===== config.mk =====
export PLATFORM = ihp-sg13g2
export DESIGN_NAME = vect_issue_stage
export DESIGN_NICKNAME = d
export VERILOG_FILES = /design/src/rtl/vect_pkg.sv /design/src/rtl/vect_fwd_sel.sv /design/src/rtl/vect_issue_stage.sv
export SDC_FILE = /design/constraint.sdc
export NUM_CORES = 1
export LEC_CHECK = 0
export BUFFER_PORTS_ARGS = -buffer_cell sg13g2_buf_2
export CAP_MARGIN = 20
export CORE_UTILIZATION = 50
export DETAILED_ROUTE_END_ITERATION = 10
export GPL_ROUTABILITY_DRIVEN = 0
export HOLD_SLACK_MARGIN = 0.05
export PLACE_DENSITY = 0.86
export SETUP_SLACK_MARGIN = 0.02
export SKIP_LAST_GASP = 1
export SYNTH_ARGS = -nofsm -noshare
export SYNTH_HDL_FRONTEND = slang
export SYNTH_SLANG_ARGS = --single-unit
export TNS_END_PERCENT = 100

===== constraint.sdc =====
create_clock -name clk -period 1.15 [get_ports clk]
set_clock_uncertainty 0.15 [all_clocks]
set_input_delay 0.345 -clock clk [delete_from_list [all_inputs] [get_ports clk]]
set_output_delay 0.345 -clock clk [all_outputs]
set_load 0.01 [all_outputs]

===== src/rtl/vect_pkg.sv =====
// vect_pkg: shared definitions for the vector issue stage and the execute unit.
//   Widths:  DATA_W (4 lanes x LANE_W), IMM_W, CTRL_W, REG_AW
//   Types:   vect_op_t  - one decoded vector operation as held in the stage
//            vect_occ_e - issue-stage occupancy (EMPTY / ONE / FULL)
//   Consts:  ALU_* function codes, shared with the execute unit
package vect_pkg;

  localparam int DATA_W    = 32;
  localparam int LANE_W    = 8;
  localparam int NUM_LANES = DATA_W / LANE_W;
  localparam int IMM_W     = 8;
  localparam int CTRL_W    = 4;
  localparam int REG_AW    = 4;

  typedef struct packed {
    logic [DATA_W-1:0] operA;
    logic [DATA_W-1:0] operB;
    logic [IMM_W-1:0]  inm;
    logic              alumux;
    logic [CTRL_W-1:0] ctrlfunc;
    logic [REG_AW-1:0] rsa;
    logic [REG_AW-1:0] rsb;
    logic [REG_AW-1:0] rd;
  } vect_op_t;

  // main/skid occupancy; skid is only ever valid while main is valid
  typedef enum logic [1:0] {
    OCC_EMPTY = 2'd0,
    OCC_ONE   = 2'd1,
    OCC_FULL  = 2'd2
  } vect_occ_e;

  localparam logic [CTRL_W-1:0] ALU_ADD  = 4'h0;
  localparam logic [CTRL_W-1:0] ALU_SUB  = 4'h1;
  localparam logic [CTRL_W-1:0] ALU_AND  = 4'h2;
  localparam logic [CTRL_W-1:0] ALU_OR   = 4'h3;
  localparam logic [CTRL_W-1:0] ALU_XOR  = 4'h4;
  localparam logic [CTRL_W-1:0] ALU_SLL  = 4'h5;
  localparam logic [CTRL_W-1:0] ALU_SRL  = 4'h6;
  localparam logic [CTRL_W-1:0] ALU_MIN  = 4'h7;
  localparam logic [CTRL_W-1:0] ALU_MAX  = 4'h8;
  localparam logic [CTRL_W-1:0] ALU_PASSB = 4'h9;

endpackage


===== src/rtl/vect_fwd_sel.sv =====
// vect_fwd_sel: combinational operand forward select.
//   operIn   - operand as currently held / received
//   rs       - source register index of that operand
//   useReg   - operand is really read from the register file (B is not when alumux=1)
//   fwdValid, fwdRd, fwdData - result bus
//   operOut  - fwdData on an index match, otherwise operIn
module vect_fwd_sel
  import vect_pkg::*;
(
  input  logic [DATA_W-1:0] operIn,
  input  logic [REG_AW-1:0] rs,
  input  logic              useReg,
  input  logic              fwdValid,
  input  logic [REG_AW-1:0] fwdRd,
  input  logic [DATA_W-1:0] fwdData,
  output logic [DATA_W-1:0] operOut
);

  assign operOut = (fwdValid && useReg && (rs == fwdRd)) ? fwdData : operIn;

endmodule


===== src/rtl/vect_issue_stage.sv =====
// vect_issue_stage: issue register in front of the 4-lane vector execute unit.
//   Two entries: main (drives out_*) and skid. in_ready depends on registered
//   state only, so there is no combinational path from out_ready to in_ready.
//   flush drops both entries at the next edge (an out_fire that cycle still
//   counts); rst is synchronous active-high and zeroes all state.
// Ports:
//   clk, rst, flush
//   in_valid/in_ready + in_operA, in_operB, in_inm, in_alumux, in_ctrlfunc,
//     in_rsa, in_rsb, in_rd              - from decode
//   fwd_valid, fwd_rd, fwd_data          - execute/writeback result bus
//   out_valid/out_ready + out_operA, out_operB, out_inm, out_alumux,
//     out_ctrlfunc, out_rd               - to execute
// Build option: VECT_ISSUE_FWD_EN enables operand forwarding from the result
//   bus; when undefined the fwd_* ports are ignored.
module vect_issue_stage
  import vect_pkg::*;
(
  input  logic              clk,
  input  logic              rst,
  input  logic              flush,
  input  logic              in_valid,
  output logic              in_ready,
  input  logic [DATA_W-1:0] in_operA,
  input  logic [DATA_W-1:0] in_operB,
  input  logic [IMM_W-1:0]  in_inm,
  input  logic              in_alumux,
  input  logic [CTRL_W-1:0] in_ctrlfunc,
  input  logic [REG_AW-1:0] in_rsa,
  input  logic [REG_AW-1:0] in_rsb,
  input  logic [REG_AW-1:0] in_rd,
  input  logic              fwd_valid,
  input  logic [REG_AW-1:0] fwd_rd,
  input  logic [DATA_W-1:0] fwd_data,
  output logic              out_valid,
  input  logic              out_ready,
  output logic [DATA_W-1:0] out_operA,
  output logic [DATA_W-1:0] out_operB,
  output logic [IMM_W-1:0]  out_inm,
  output logic              out_alumux,
  output logic [CTRL_W-1:0] out_ctrlfunc,
  output logic [REG_AW-1:0] out_rd
);

  localparam int NUM_ENT = 2;  // [0] = main, [1] = skid

  vect_occ_e                          occ;
  vect_op_t [NUM_ENT-1:0]             ent;
  vect_op_t [NUM_ENT-1:0]             entSrc;
  vect_op_t [NUM_ENT-1:0]             entNxt;
  logic     [NUM_ENT-1:0]             entLive;
  logic     [NUM_ENT-1:0][DATA_W-1:0] fwdOperA;
  logic     [NUM_ENT-1:0][DATA_W-1:0] fwdOperB;
  vect_op_t                           inOp;
  logic mainVld, skidVld, inFire, outFire, loadMain, loadSkid, fwdOn;

  assign mainVld  = (occ != OCC_EMPTY);
  assign skidVld  = (occ == OCC_FULL);
  assign in_ready = ~skidVld & ~rst;
  assign inFire   = in_valid & in_ready;
  assign outFire  = mainVld & out_ready;

`ifdef VECT_ISSUE_FWD_EN
  assign fwdOn = fwd_valid;
`else
  // forwarding compiled out: the select instances collapse to pass-through
  logic unusedFwd;
  assign fwdOn     = 1'b0;
  assign unusedFwd = fwd_valid;
`endif

  always_comb begin
    inOp          = '0;
    inOp.operA    = in_operA;
    inOp.operB    = in_operB;
    inOp.inm      = in_inm;
    inOp.alumux   = in_alumux;
    inOp.ctrlfunc = in_ctrlfunc;
    inOp.rsa      = in_rsa;
    inOp.rsb      = in_rsb;
    inOp.rd       = in_rd;

    // main refills when it is free or leaving; skid has priority to keep order
    loadMain   = (~mainVld | outFire) & (skidVld | inFire);
    entSrc[0]  = loadMain ? (skidVld ? ent[1] : inOp) : ent[0];
    entLive[0] = loadMain | mainVld;

    // skid only catches a new op when main is stalled
    loadSkid   = mainVld & ~skidVld & inFire & ~outFire;
    entSrc[1]  = loadSkid ? inOp : ent[1];
    entLive[1] = loadSkid | skidVld;
  end

  // Forwarding is applied after the source mux, so capture, hold and the
  // skid->main move all see the same-cycle result bus. Dead entries are not
  // touched so idle outputs stay put.
  for (genvar e = 0; e < NUM_ENT; e++) begin : gEnt
    vect_fwd_sel uSelA (
      .operIn  (entSrc[e].operA),
      .rs      (entSrc[e].rsa),
      .useReg  (1'b1),
      .fwdValid(fwdOn & entLive[e]),
      .fwdRd   (fwd_rd),
      .fwdData (fwd_data),
      .operOut (fwdOperA[e])
    );
    vect_fwd_sel uSelB (
      .operIn  (entSrc[e].operB),
      .rs      (entSrc[e].rsb),
      .useReg  (~entSrc[e].alumux),
      .fwdValid(fwdOn & entLive[e]),
      .fwdRd   (fwd_rd),
      .fwdData (fwd_data),
      .operOut (fwdOperB[e])
    );
  end

  always_comb begin
    entNxt = entSrc;
    for (int e = 0; e < NUM_ENT; e++) begin
      entNxt[e].operA = fwdOperA[e];
      entNxt[e].operB = fwdOperB[e];
    end
  end

  always_ff @(posedge clk) begin
    if (rst) begin
      occ <= OCC_EMPTY;
      ent <= '0;
    end else begin
      ent <= entNxt;
      if (flush) begin
        occ <= OCC_EMPTY;
      end else begin
        case (occ)
          OCC_EMPTY: if (inFire) occ <= OCC_ONE;
          OCC_ONE: begin
            if (inFire && !outFire)      occ <= OCC_FULL;
            else if (!inFire && outFire) occ <= OCC_EMPTY;
          end
          OCC_FULL:  if (outFire) occ <= OCC_ONE;
          default:   occ <= OCC_EMPTY;
        endcase
      end
    end
  end

  assign out_valid    = mainVld;
  assign out_operA    = ent[0].operA;
  assign out_operB    = ent[0].operB;
  assign out_inm      = ent[0].inm;
  assign out_alumux   = ent[0].alumux;
  assign out_ctrlfunc = ent[0].ctrlfunc;
  assign out_rd       = ent[0].rd;

endmodule


# Word-level counts from Yosys, hierarchy flattened

Cells that the tools add are included.

Equality and inequality tests: 5
Muxes and demuxes: 6
Bitwise gates (word level): 13
Reductions and logical operators: 8

Operators by type and width:

| kind                                                            | count |
|---|---|
| 89-bit two-way mux                                              | 1 |
| 2-bit two-way mux                                               | 4 |
| 1-bit bitwise AND                                               | 7 |
| 2-bit one-hot mux with 3 select lines                           | 1 |
| 1-bit inverter                                                  | 4 |
| 3-bit != test, second input constant                            | 1 |
| 3-bit AND reduction                                             | 1 |
| 2-bit by 1-bit == test with 1-bit output, second input constant | 1 |
| 2-bit == test, second input constant                            | 1 |
| 1-bit logical AND                                               | 2 |
| 1-bit zero test                                                 | 2 |
| 2-bit zero test                                                 | 1 |
| 2-bit by 1-bit != test with 1-bit output, second input constant | 1 |
| 2-bit != test, second input constant                            | 1 |
| 1-bit OR                                                        | 2 |
| 2-bit nonzero test                                              | 1 |
| 2-bit OR reduction                                              | 1 |

Register bits after elaboration: 172
Input port bits: 131
Output and inout port bits: 83
Word-level logic and storage cells: 47

# Logic depth before layout (Yosys ltp)

Gate-level depths: netlist of run 1.

Depth after elaboration: 9
Depth in mapped cells: 8
Depth with buffers taken out: 4

# Modules after synthesis

A second synthesis of run 1 with hierarchy kept.

Cells, all modules: 1038
Area total of the unflattened synthesis: 20266.8 um^2

By module, submodules not included:

| module           | instances | cells an instance | area an instance (um^2) | sequential area each (um^2) |
|---|---|---|---|---|
| vect_issue_stage | 1         | 870               | 17291.2                 | 8818.0 |
| vect_fwd_sel     | 4         | 42                | 743.9                   | 0.0 |

# Worst setup path after synthesis of run 1

Ideal clock, no wire load.

Path kind: input port to flip-flop
Start: in rst
End: reg ent, in the netlist out_inm[2]
Library setup time: 0.129 ns
Data arrival time: 0.999 ns
Required time: 0.871 ns
Slack: -0.128 ns
Stages: 8
Buffers on the path: 4
Cell sequence: buf_8 nor2b_2 a22oi_1 buf_4 buf_16 buf_8 a221oi_1 nor3_2

Word-level cells in the longest chain between the ends: 5

RTL lines:

| item                   | RTL line                | source |
|---|---|---|
| start: declaration     | vect_issue_stage.sv:19  | `input logic rst,` |
| 1-bit inverter         | vect_issue_stage.sv:58  | `assign in_ready = ~skidVld & ~rst;` |
| 1-bit bitwise AND      | vect_issue_stage.sv:58  |  |
| 1-bit bitwise AND      | vect_issue_stage.sv:59  | `assign inFire = in_valid & in_ready;` |
| 1-bit OR               | vect_issue_stage.sv:83  | `loadMain = (~mainVld \| outFire) & (skidVld \| inFire);` |
| 1-bit bitwise AND      | vect_issue_stage.sv:83  |  |
| end signal: assignment | vect_issue_stage.sv:130 | `ent <= entNxt;` |
| end: declaration       | vect_issue_stage.sv:47  | `vect_op_t [NUM_ENT-1:0] ent;` |

Several ways; a longest one is shown, not always the timed one.
A chain may end at the register's enable or synchronous reset.

# Worst setup path in the final report of run 1

Start: reg occ[1]
End: reg ent, in the netlist out_operB[30]

Word-level cells in the longest chain between the ends: 6
Elaborated cells between the ends (all ways): 11
Classes of those cells: eq/ne: 1; mux: 1; bitwise: 8; reduce/logical: 1

RTL lines:

| item                     | RTL line                | source |
|---|---|---|
| start: declaration       | vect_issue_stage.sv:46  | `vect_occ_e occ;` |
| start signal: assignment | vect_issue_stage.sv:127 | `occ <= OCC_EMPTY;` |
| start signal: assignment | vect_issue_stage.sv:132 | `occ <= OCC_EMPTY;` |
| start signal: assignment | vect_issue_stage.sv:135 | `OCC_EMPTY: if (inFire) occ <= OCC_ONE;` |
| 2-bit == test            | vect_issue_stage.sv:57  | `assign skidVld = (occ == OCC_FULL);` |
| 1-bit inverter           | vect_issue_stage.sv:58  |  |
| 1-bit bitwise AND        | vect_issue_stage.sv:58  |  |
| 1-bit bitwise AND        | vect_issue_stage.sv:59  |  |
| 1-bit OR                 | vect_issue_stage.sv:83  |  |
| 1-bit bitwise AND        | vect_issue_stage.sv:83  |  |

Several ways; a longest one is shown, not always the timed one.

==> results.md, run 1 <==
- Maximum number of pins on one net before global-route repair: 17
- Kind of path behind the tightest hold check: in2reg
- Commonest non-fill, non-tap cell in the layout: sg13g2_buf_1
- Top achievable clock speed: 0.675 GHz
- WL per Instance: 28.2 um
- Register bit total from synthesis: 164
- Wire length of the first global-routing pass: 61.5 mm
- Crit Reg-Reg Endpoint: out_operB[30]$_SDFFE_PP0P_
- Gate count of the mapped netlist: 1007
- Global-route congestion overflow total: 0
- Hold_sp: out_ready
- Worst setup path end: out_operB[30]$_SDFFE_PP0P_
- Maximum vdd drop: 0.0165 V
- Synthesized cell area: 0.0161 mm2
- Count of boundary I/O pins: 214
- CTS buffer count: 49
- Placed wire-length estimate after detailed placement: 25.5 mm
- Crit path time final: 1.48 ns
- Final routed DRC violation total: 0
- Leading cell types by total area after synthesis: sg13g2_dfrbpq_1 50%, sg13g2_nand2_1 7.4%, sg13g2_a221oi_1 7.3%
- Clock slew seen by the registers of the worst setup and hold paths: 0.03 ns
- Critical path data required time: 1.25 ns
- RSZ-0062 raised after global routing: true
- Tightest Pin Transition: 0.258 ns
- Most frequent cells in the layout: 174 x sg13g2_buf_1, 165 x sg13g2_buf_2, 164 x sg13g2_tiehi
- Violation count after the first detailed-route iteration: 719
- Maximum level of the CTS H-tree: 5
- Total area of sequential cells: 0.00810 mm2
- Well-tap cell count: 0
- Area of the placeable core: 0.0318 mm2
- Predominant post-synthesis flop cell: sg13g2_dfrbpq_1
- Initial core utilization: 50.5%
- Share of layout cells above drive strength 1: 35.1%
- Critical Path Stages: 11
- Violated checks: max-fanout violations, negative setup slack
- Number of pins exceeding their max-slew limit in the final report: 0
- DR pass1 iterations: 5
- Power density cells: 644 mW/mm2
- Most area-hungry cell type in the Yosys netlist: sg13g2_dfrbpq_1
- Register-to-Register Path Depth: 11
- Pins over their fanout limit: 1
- Setup violations, final: 150
- Total wire length: 45.3 mm
- Most used cell along the critical path: sg13g2_buf_8
- Slowest CP cell: sg13g2_dfrbpq_2
- Count of buffer and inverter cells on the critical path: 7
- Crit path DAT: 1.58 ns
- Count of standard-cell rows: 47
- Overall track demand over capacity in global routing: 11.5%
- Element type at the critical path start: flip-flop
- Timing startpoint of the critical path: occ[1]$_SDFFE_PP0P_
- Type of the worst setup path: reg2reg
- Final setup margin: -0.331 ns
- Number of input and output port buffers inserted: 168
- Antenna cell count: 0
- Maxcap violations: 0
- Die outline area: 0.0459 mm2
- Synth warnings: 1
- Clock Tree Buf Depth: 3
- Clock latency at the later pin of the worst-skew pair: 0.37 ns
- Width of the die: 214 um
- Slack of the worst reg-to-reg path: -0.33 ns
- Layout overhead on the synthesized area: 57.9%
- Beginning of the worst register-to-register path: occ[1]$_SDFFE_PP0P_
- Largest driver fanout on the critical path: 8
- Static leakage power: 706 nW
- Number of vias per cell: 5.85
- Multi-input gate area in the final layout: 0.00661 mm2
- Overall Power: 16.3 mW
- Final period util: 129%
- Mean Syn Cell Area: 16.0 um2
- Share of synthesized area occupied by flip-flops and latches: 50.0%
- Number of unique standard cell types used by synthesis: 23
- Height of the chip: 214 um
- DRT antenna net count: 0
- Hold Vio Cnt, Final: 0
- Top cell type's share of synthesized area: 50.0%
- Crit-path max cell delay: 0.18 ns
- Worst slew margin relative to its limit: 89.7%
- Sinks on Clock Net: 164
- Dpl ws: -0.484 ns
- Delay-heaviest family, CP: buffers and inverters
- Root Buffer: sg13g2_buf_8
- Result of the run: complete, but fails checks
- Kind of end point of the critical path: flip-flop
- Cell chain of the critical path: buf_1 > buf_8 > nor2_2 > a22oi_1 > buf_2 > buf_2 > buf_8 > buf_8 > buf_8 > a221oi_1 > nor3_1
- Number of antenna violations at the first check in global routing: 0
- Vias in the first global route: 8881
- Fillers: 1014
- Layout net count: 1738
- CTS tree: built
- Overall via count from detail_route: 9406
[layer usage]
| layer | GRT usage (%) | part of all wire [%] | wire (um) | up-vias |
|---|---|---|---|---|
| Metal5 | 0 | 0.015 | 7 | - |
| Metal4 | 0.846 | 8.9 | 4020 | 3 |
| Metal1 | - | - | - | 4509 |
| Metal3 | 14.5 | 34 | 15300 | 516 |
| Metal2 | 32.8 | 57 | 26000 | 4378 |
[tightest hold or removal path, cell delays in order]
cell and delay [ns]:
sg13g2_buf_2 0.07, sg13g2_buf_1 0.11, sg13g2_nor4_1 0.06
[sequential cells by signal, summed over array words and instances, names as in the netlist]
name	flops
out_alumux	1
ent	81
out_operA	32
occ	2
out_rd	4
out_inm	8
out_ctrlfunc	4
out_operB	32
[per-stage QoR]
step	area, um2	instances	hold slack, ns	setup TNS [ns]	util, %
2_1_floorplan	17300	1170	0.126	-14.61	-
3_5_place_dp	19200	1353	0.140	-50.38	60.2
5_1_grt	25400	1609	0.0832	-31.98	79.8
6_report	25400	1609	0.103	-19.30	79.8
3_3_place_gp	19100	1349	0.135	-45.42	60.1
4_1_cts	23900	1573	0.0667	-16.47	75.2
[timing repair]
item | in CTS | in global routing
setup buffers | 84 | 40
gates resized for setup | 183 | 173
pin swaps | 101 | 84
hold buffers | 83 | 0
cloned | 0 | 0
setup endpoints to repair | 242 | 245
endpoints found under the hold margin | 89 | 0
[kinds of logic (layout without fill, tap and decap cells)]
kind of cell | count (synthesis) | after routing | synth area share (%)
AO/OA/AOI/OAI | 166 | 166 | 12.1
buffers and inverters | 257 | 696 | 13.7
flip-flops | 164 | 164 | 50.0
multiplexers | 1 | 1 | 0.113
other | 1 | 164 | 0.0451
AND/OR/NAND/NOR | 418 | 418 | 24.0
[worst min path at each step]
stage,to,cells after the start
2_1_floorplan,ent[121]$_SDFFE_PP0P_,2
3_3_place_gp,ent[138]$_SDFFE_PP0P_,2
3_5_place_dp,ent[161]$_SDFFE_PP0P_,2
4_1_cts,occ[1]$_SDFFE_PP0P_,3
5_1_grt,occ[1]$_SDFFE_PP0P_,3
6_report,occ[1]$_SDFFE_PP0P_,3
[cell usage after synthesis (all sizes together), types with 2 or more instances]
cell	instances
a21oi	83
a221oi	81
and3	81
buf	173
dfrbpq	164
inv	84
nand2	165
nand2b	2
nor2	2
nor2b	83
nor3	83
[layout make-up]
cell class	instances	area share [%]
clock buffer	49	5.93
timing repair buffer	559	29.5
sequential	164	31.9
inverter	84	1.80
multi-input combinational	585	26.0
clock inverter	4	0.0858
tie	164	4.69
[power breakdown]
part / total, mW / internal, mW / switching [mW]
combinational: 2.01 / 1.12 / 0.887
sequential: 8.20 / 8.09 / 0.115
clock: 6.13 / 4.14 / 1.99
total: 16.3 / 13.3 / 2.99
No activity file was read; power rests on OpenSTA's default activity.
==> inputs of run 2 (changes only) <==
--- a/config.mk
+++ b/config.mk
@@ -7,7 +7,7 @@
 export LEC_CHECK = 0
 export BUFFER_PORTS_ARGS = -buffer_cell sg13g2_buf_2
 export CAP_MARGIN = 20
-export CORE_UTILIZATION = 50
+export CORE_UTILIZATION = 52
 export DETAILED_ROUTE_END_ITERATION = 10
 export GPL_ROUTABILITY_DRIVEN = 0
 export HOLD_SLACK_MARGIN = 0.05
@@ -16,5 +16,6 @@
 export SKIP_LAST_GASP = 1
 export SYNTH_ARGS = -nofsm -noshare
 export SYNTH_HDL_FRONTEND = slang
+export SYNTH_HIERARCHICAL = 1
 export SYNTH_SLANG_ARGS = --single-unit
 export TNS_END_PERCENT = 100
==> results.md, run 2 <==
- Root Buffer: sg13g2_buf_8
- Sum of Metal4 wire segment lengths after detailed routing: 2.24 mm
- Top cell type's share of synthesized area: 43.5%
- CTS tree: built
- Flop pwr share: 51.0%
- Crit-path max cell delay: 0.20 ns
- Post-route insts no fill: 1613
- Tightest Pin Transition: 3.28 ns
- Worst setup path end: out_operA[11]$_SDFF_PP0_
- Register bit total from synthesis: 180
- Layout overhead on the synthesized area: 39.1%
- Commonest non-fill, non-tap cell in the layout: sg13g2_mux2_1
- Largest driver fanout on the critical path: 8
- Wire length of the first global-routing pass: 67.9 mm
- CTS buffer count: 49
- DR pass1 iterations: 5
- Placed wire-length estimate after detailed placement: 30.9 mm
- Total area of sequential cells: 0.00892 mm2
- Multi-input gate area in the final layout: 0.00960 mm2
- RSZ-0062 raised after global routing: true
- Slowest CP cell: sg13g2_and2_2
- Crit path time final: 1.48 ns
- Setup violations, final: 197
- Most frequent cells in the layout: 346 x sg13g2_mux2_1, 182 x sg13g2_tiehi, 177 x sg13g2_buf_2
- Aggregate negative setup slack: -42.97 ns
- Register-to-Register Path Depth: 9
- Most area-hungry cell type in the Yosys netlist: sg13g2_dfrbpq_1
- Type of the worst setup path: reg2reg
- Well-tap cell count: 0
- Dominant cell by count in the synthesized netlist: sg13g2_mux2_1
- Share of layout cells above drive strength 1: 28.0%
- Net switching fraction of the power: 17.8%
- Number of pins exceeding their max-slew limit in the final report: 132
- Mean Syn Cell Area: 19.5 um2
- Clock slew seen by the registers of the worst setup and hold paths: 0.03 ns
- Gate count of the mapped netlist: 1038
- Internal power consumption: 14.5 mW
- Count of boundary I/O pins: 214
- Layout net count: 1734
- Share of synthesized area occupied by flip-flops and latches: 43.5%
- Predominant post-synthesis flop cell: sg13g2_dfrbpq_1
- Number of input and output port buffers inserted: 212
- Kind of path behind the tightest hold check: in2reg
- Vias in the first global route: 9095
- Number of flip-flops under the largest register name: 97
- Maxcap violations: 0
- Final period util: 129%
- Height of the chip: 232 um
- Initial core utilization: 53.4%
- Crit path DAT: 1.59 ns
- Register with the highest flop count: ent
- Maximum level of the CTS H-tree: 5
- Cell chain of the critical path: nor2b_2 > a22oi_1 > and2_2 > buf_16 > buf_8 > buf_16 > mux2_1 > mux2_1 > nor2b_1
- Detailed-routed wire length on Metal3: 19.4 mm
- Clock Tree Buf Depth: 3
- Violation count after the first detailed-route iteration: 578
- Result of the run: complete, but fails checks
- Overall track demand over capacity in global routing: 10.9%
- Violated checks: max-fanout violations, max-slew violations, negative setup slack
- Final routed DRC violation total: 0
- Logic pwr share: 13.5%
- Clock group share of total power: 35.5%
- Final setup margin: -0.335 ns
- Metal2 wire length: 27.9 mm
- Synthesized cell area: 0.0203 mm2
- Number of vias per cell: 5.65
- Element type at the critical path start: flip-flop
- Synth warnings: 7
- Sw Pwr: 3.14 mW
- Overall via count from detail_route: 9119
- Crit Reg-Reg Endpoint: out_operA[11]$_SDFF_PP0_
- Number of unique standard cell types used by synthesis: 28
- Slack of the worst reg-to-reg path: -0.33 ns
- Maximum number of pins on one net before global-route repair: 33
- Count of standard-cell rows: 51
- Maximum vdd drop: 0.0102 V
- Number of antenna violations at the first check in global routing: 0
- Kind of end point of the critical path: flip-flop
- Die outline area: 0.0540 mm2
- Power density cells: 626 mW/mm2
- Leading cell types by total area after synthesis: sg13g2_dfrbpq_1 44%, sg13g2_mux2_1 31%, sg13g2_nor2b_1 6.8%
- Static leakage power: 923 nW
- Width of the die: 232 um
- Area of the placeable core: 0.0379 mm2
- Sinks on Clock Net: 180
- DP Cell Count: 1413
- Antenna cell count: 0
- Top cells by instance count after synthesis: 346 x sg13g2_mux2_1, 180 x sg13g2_dfrbpq_1, 153 x sg13g2_nor2b_1
- Fillers: 1425
- WL per Instance: 30.7 um
- Hold Vio Cnt, Final: 0
- Global-route congestion overflow total: 0
- Clock latency at the later pin of the worst-skew pair: 0.37 ns
- Post-layout util: 74.3%
- Timing startpoint of the critical path: occ[1]$_SDFFE_PP0P_
- Critical path data required time: 1.25 ns
- Worst slew margin relative to its limit: -30.9%
- Beginning of the worst register-to-register path: occ[1]$_SDFFE_PP0P_
- DRT antenna net count: 0
- Top achievable clock speed: 0.673 GHz
- Total wire length: 49.5 mm
- Pins over their fanout limit: 1
[run 2: repair_timing]
item                                    4_1_cts  5_1_grt
hold buffers                                 18        0
setup buffers                               128       44
endpoints found under the setup margin      257      261
gates resized for setup                     141      102
hold endpoints to repair                     19        0
pin swaps                                    13        9
[run 2: through the flow]
stage | total power [mW] | hold slack, ns | setup slack (ns) | cell area, um2
2_1_floorplan | 10.3 | 0.123 | -0.374 | 22000
3_3_place_gp | 10.7 | 0.132 | -0.491 | 23200
3_5_place_dp | 10.8 | 0.140 | -0.520 | 23300
4_1_cts | 17.4 | 0.0657 | -0.286 | 26900
5_1_grt | 18.2 | 0.0907 | -0.383 | 28200
6_report | 17.7 | 0.0997 | -0.335 | 28200
[run 2: how the worst min path moves through the flow]
stage | from | end | depth (start not counted) | slack, ns
floorplan | ent[101]$_SDFFE_PP0P_ | ent[101]$_SDFFE_PP0P_ | 2 | 0.12
global placement | ent[110]$_SDFFE_PP0P_ | ent[110]$_SDFFE_PP0P_ | 2 | 0.13
detailed placement | ent[110]$_SDFFE_PP0P_ | ent[110]$_SDFFE_PP0P_ | 2 | 0.14
CTS | out_ready | occ[1]$_SDFFE_PP0P_ | 3 | 0.07
global route | out_ready | occ[1]$_SDFFE_PP0P_ | 3 | 0.09
finish | out_ready | occ[1]$_SDFFE_PP0P_ | 3 | 0.1
[run 2: layout make-up]
type,instances,share of cell area [%]
flip-flops and latches,180,31.6
repair buffers,488,23.8
tie cells,186,4.79
inverters,11,0.212
clock inverters,12,0.232
clock buffers,49,5.33
multi-input cells,687,34.0
[run 2: cell families after synthesis]
group                  synth area share, %
AND/OR/NAND/NOR                       11.9
buffers and inverters                 9.99
flip-flops                            43.5
AO/OA/AOI/OAI                         2.38
multiplexers                          31.0
other                               0.0716
XOR/XNOR                              1.15
[run 2: critical path: cells and delay by family (launching register included)]
kind                   cells  cell delay [ns]
AO/OA/AOI/OAI              1             0.12
flip-flops                 1             0.19
multiplexers               2             0.28
buffers and inverters      3             0.25
AND/OR/NAND/NOR            3             0.38
[run 2: power by group through the flow]
stage / Clock, mW / Sequential [mW] / Combinational [mW]
2_1_floorplan: 0 / 8.96 / 1.35
3_3_place_gp: 0 / 9.01 / 1.73
3_5_place_dp: 0 / 9.02 / 1.77
4_1_cts: 6.29 / 8.98 / 2.09
5_1_grt: 6.63 / 9.02 / 2.53
6_report: 6.28 / 9.01 / 2.38
[run 2: layer usage]
| layer | track usage [%] | up-vias | share of wire [%] |
|---|---|---|---|
| Metal1 | - | 4569 | - |
| Metal3 | 16.1 | 309 | 39 |
| Metal5 | 0 | - | 0 |
| Metal4 | 0.314 | 0 | 4.5 |
| Metal2 | 28.4 | 4241 | 56 |
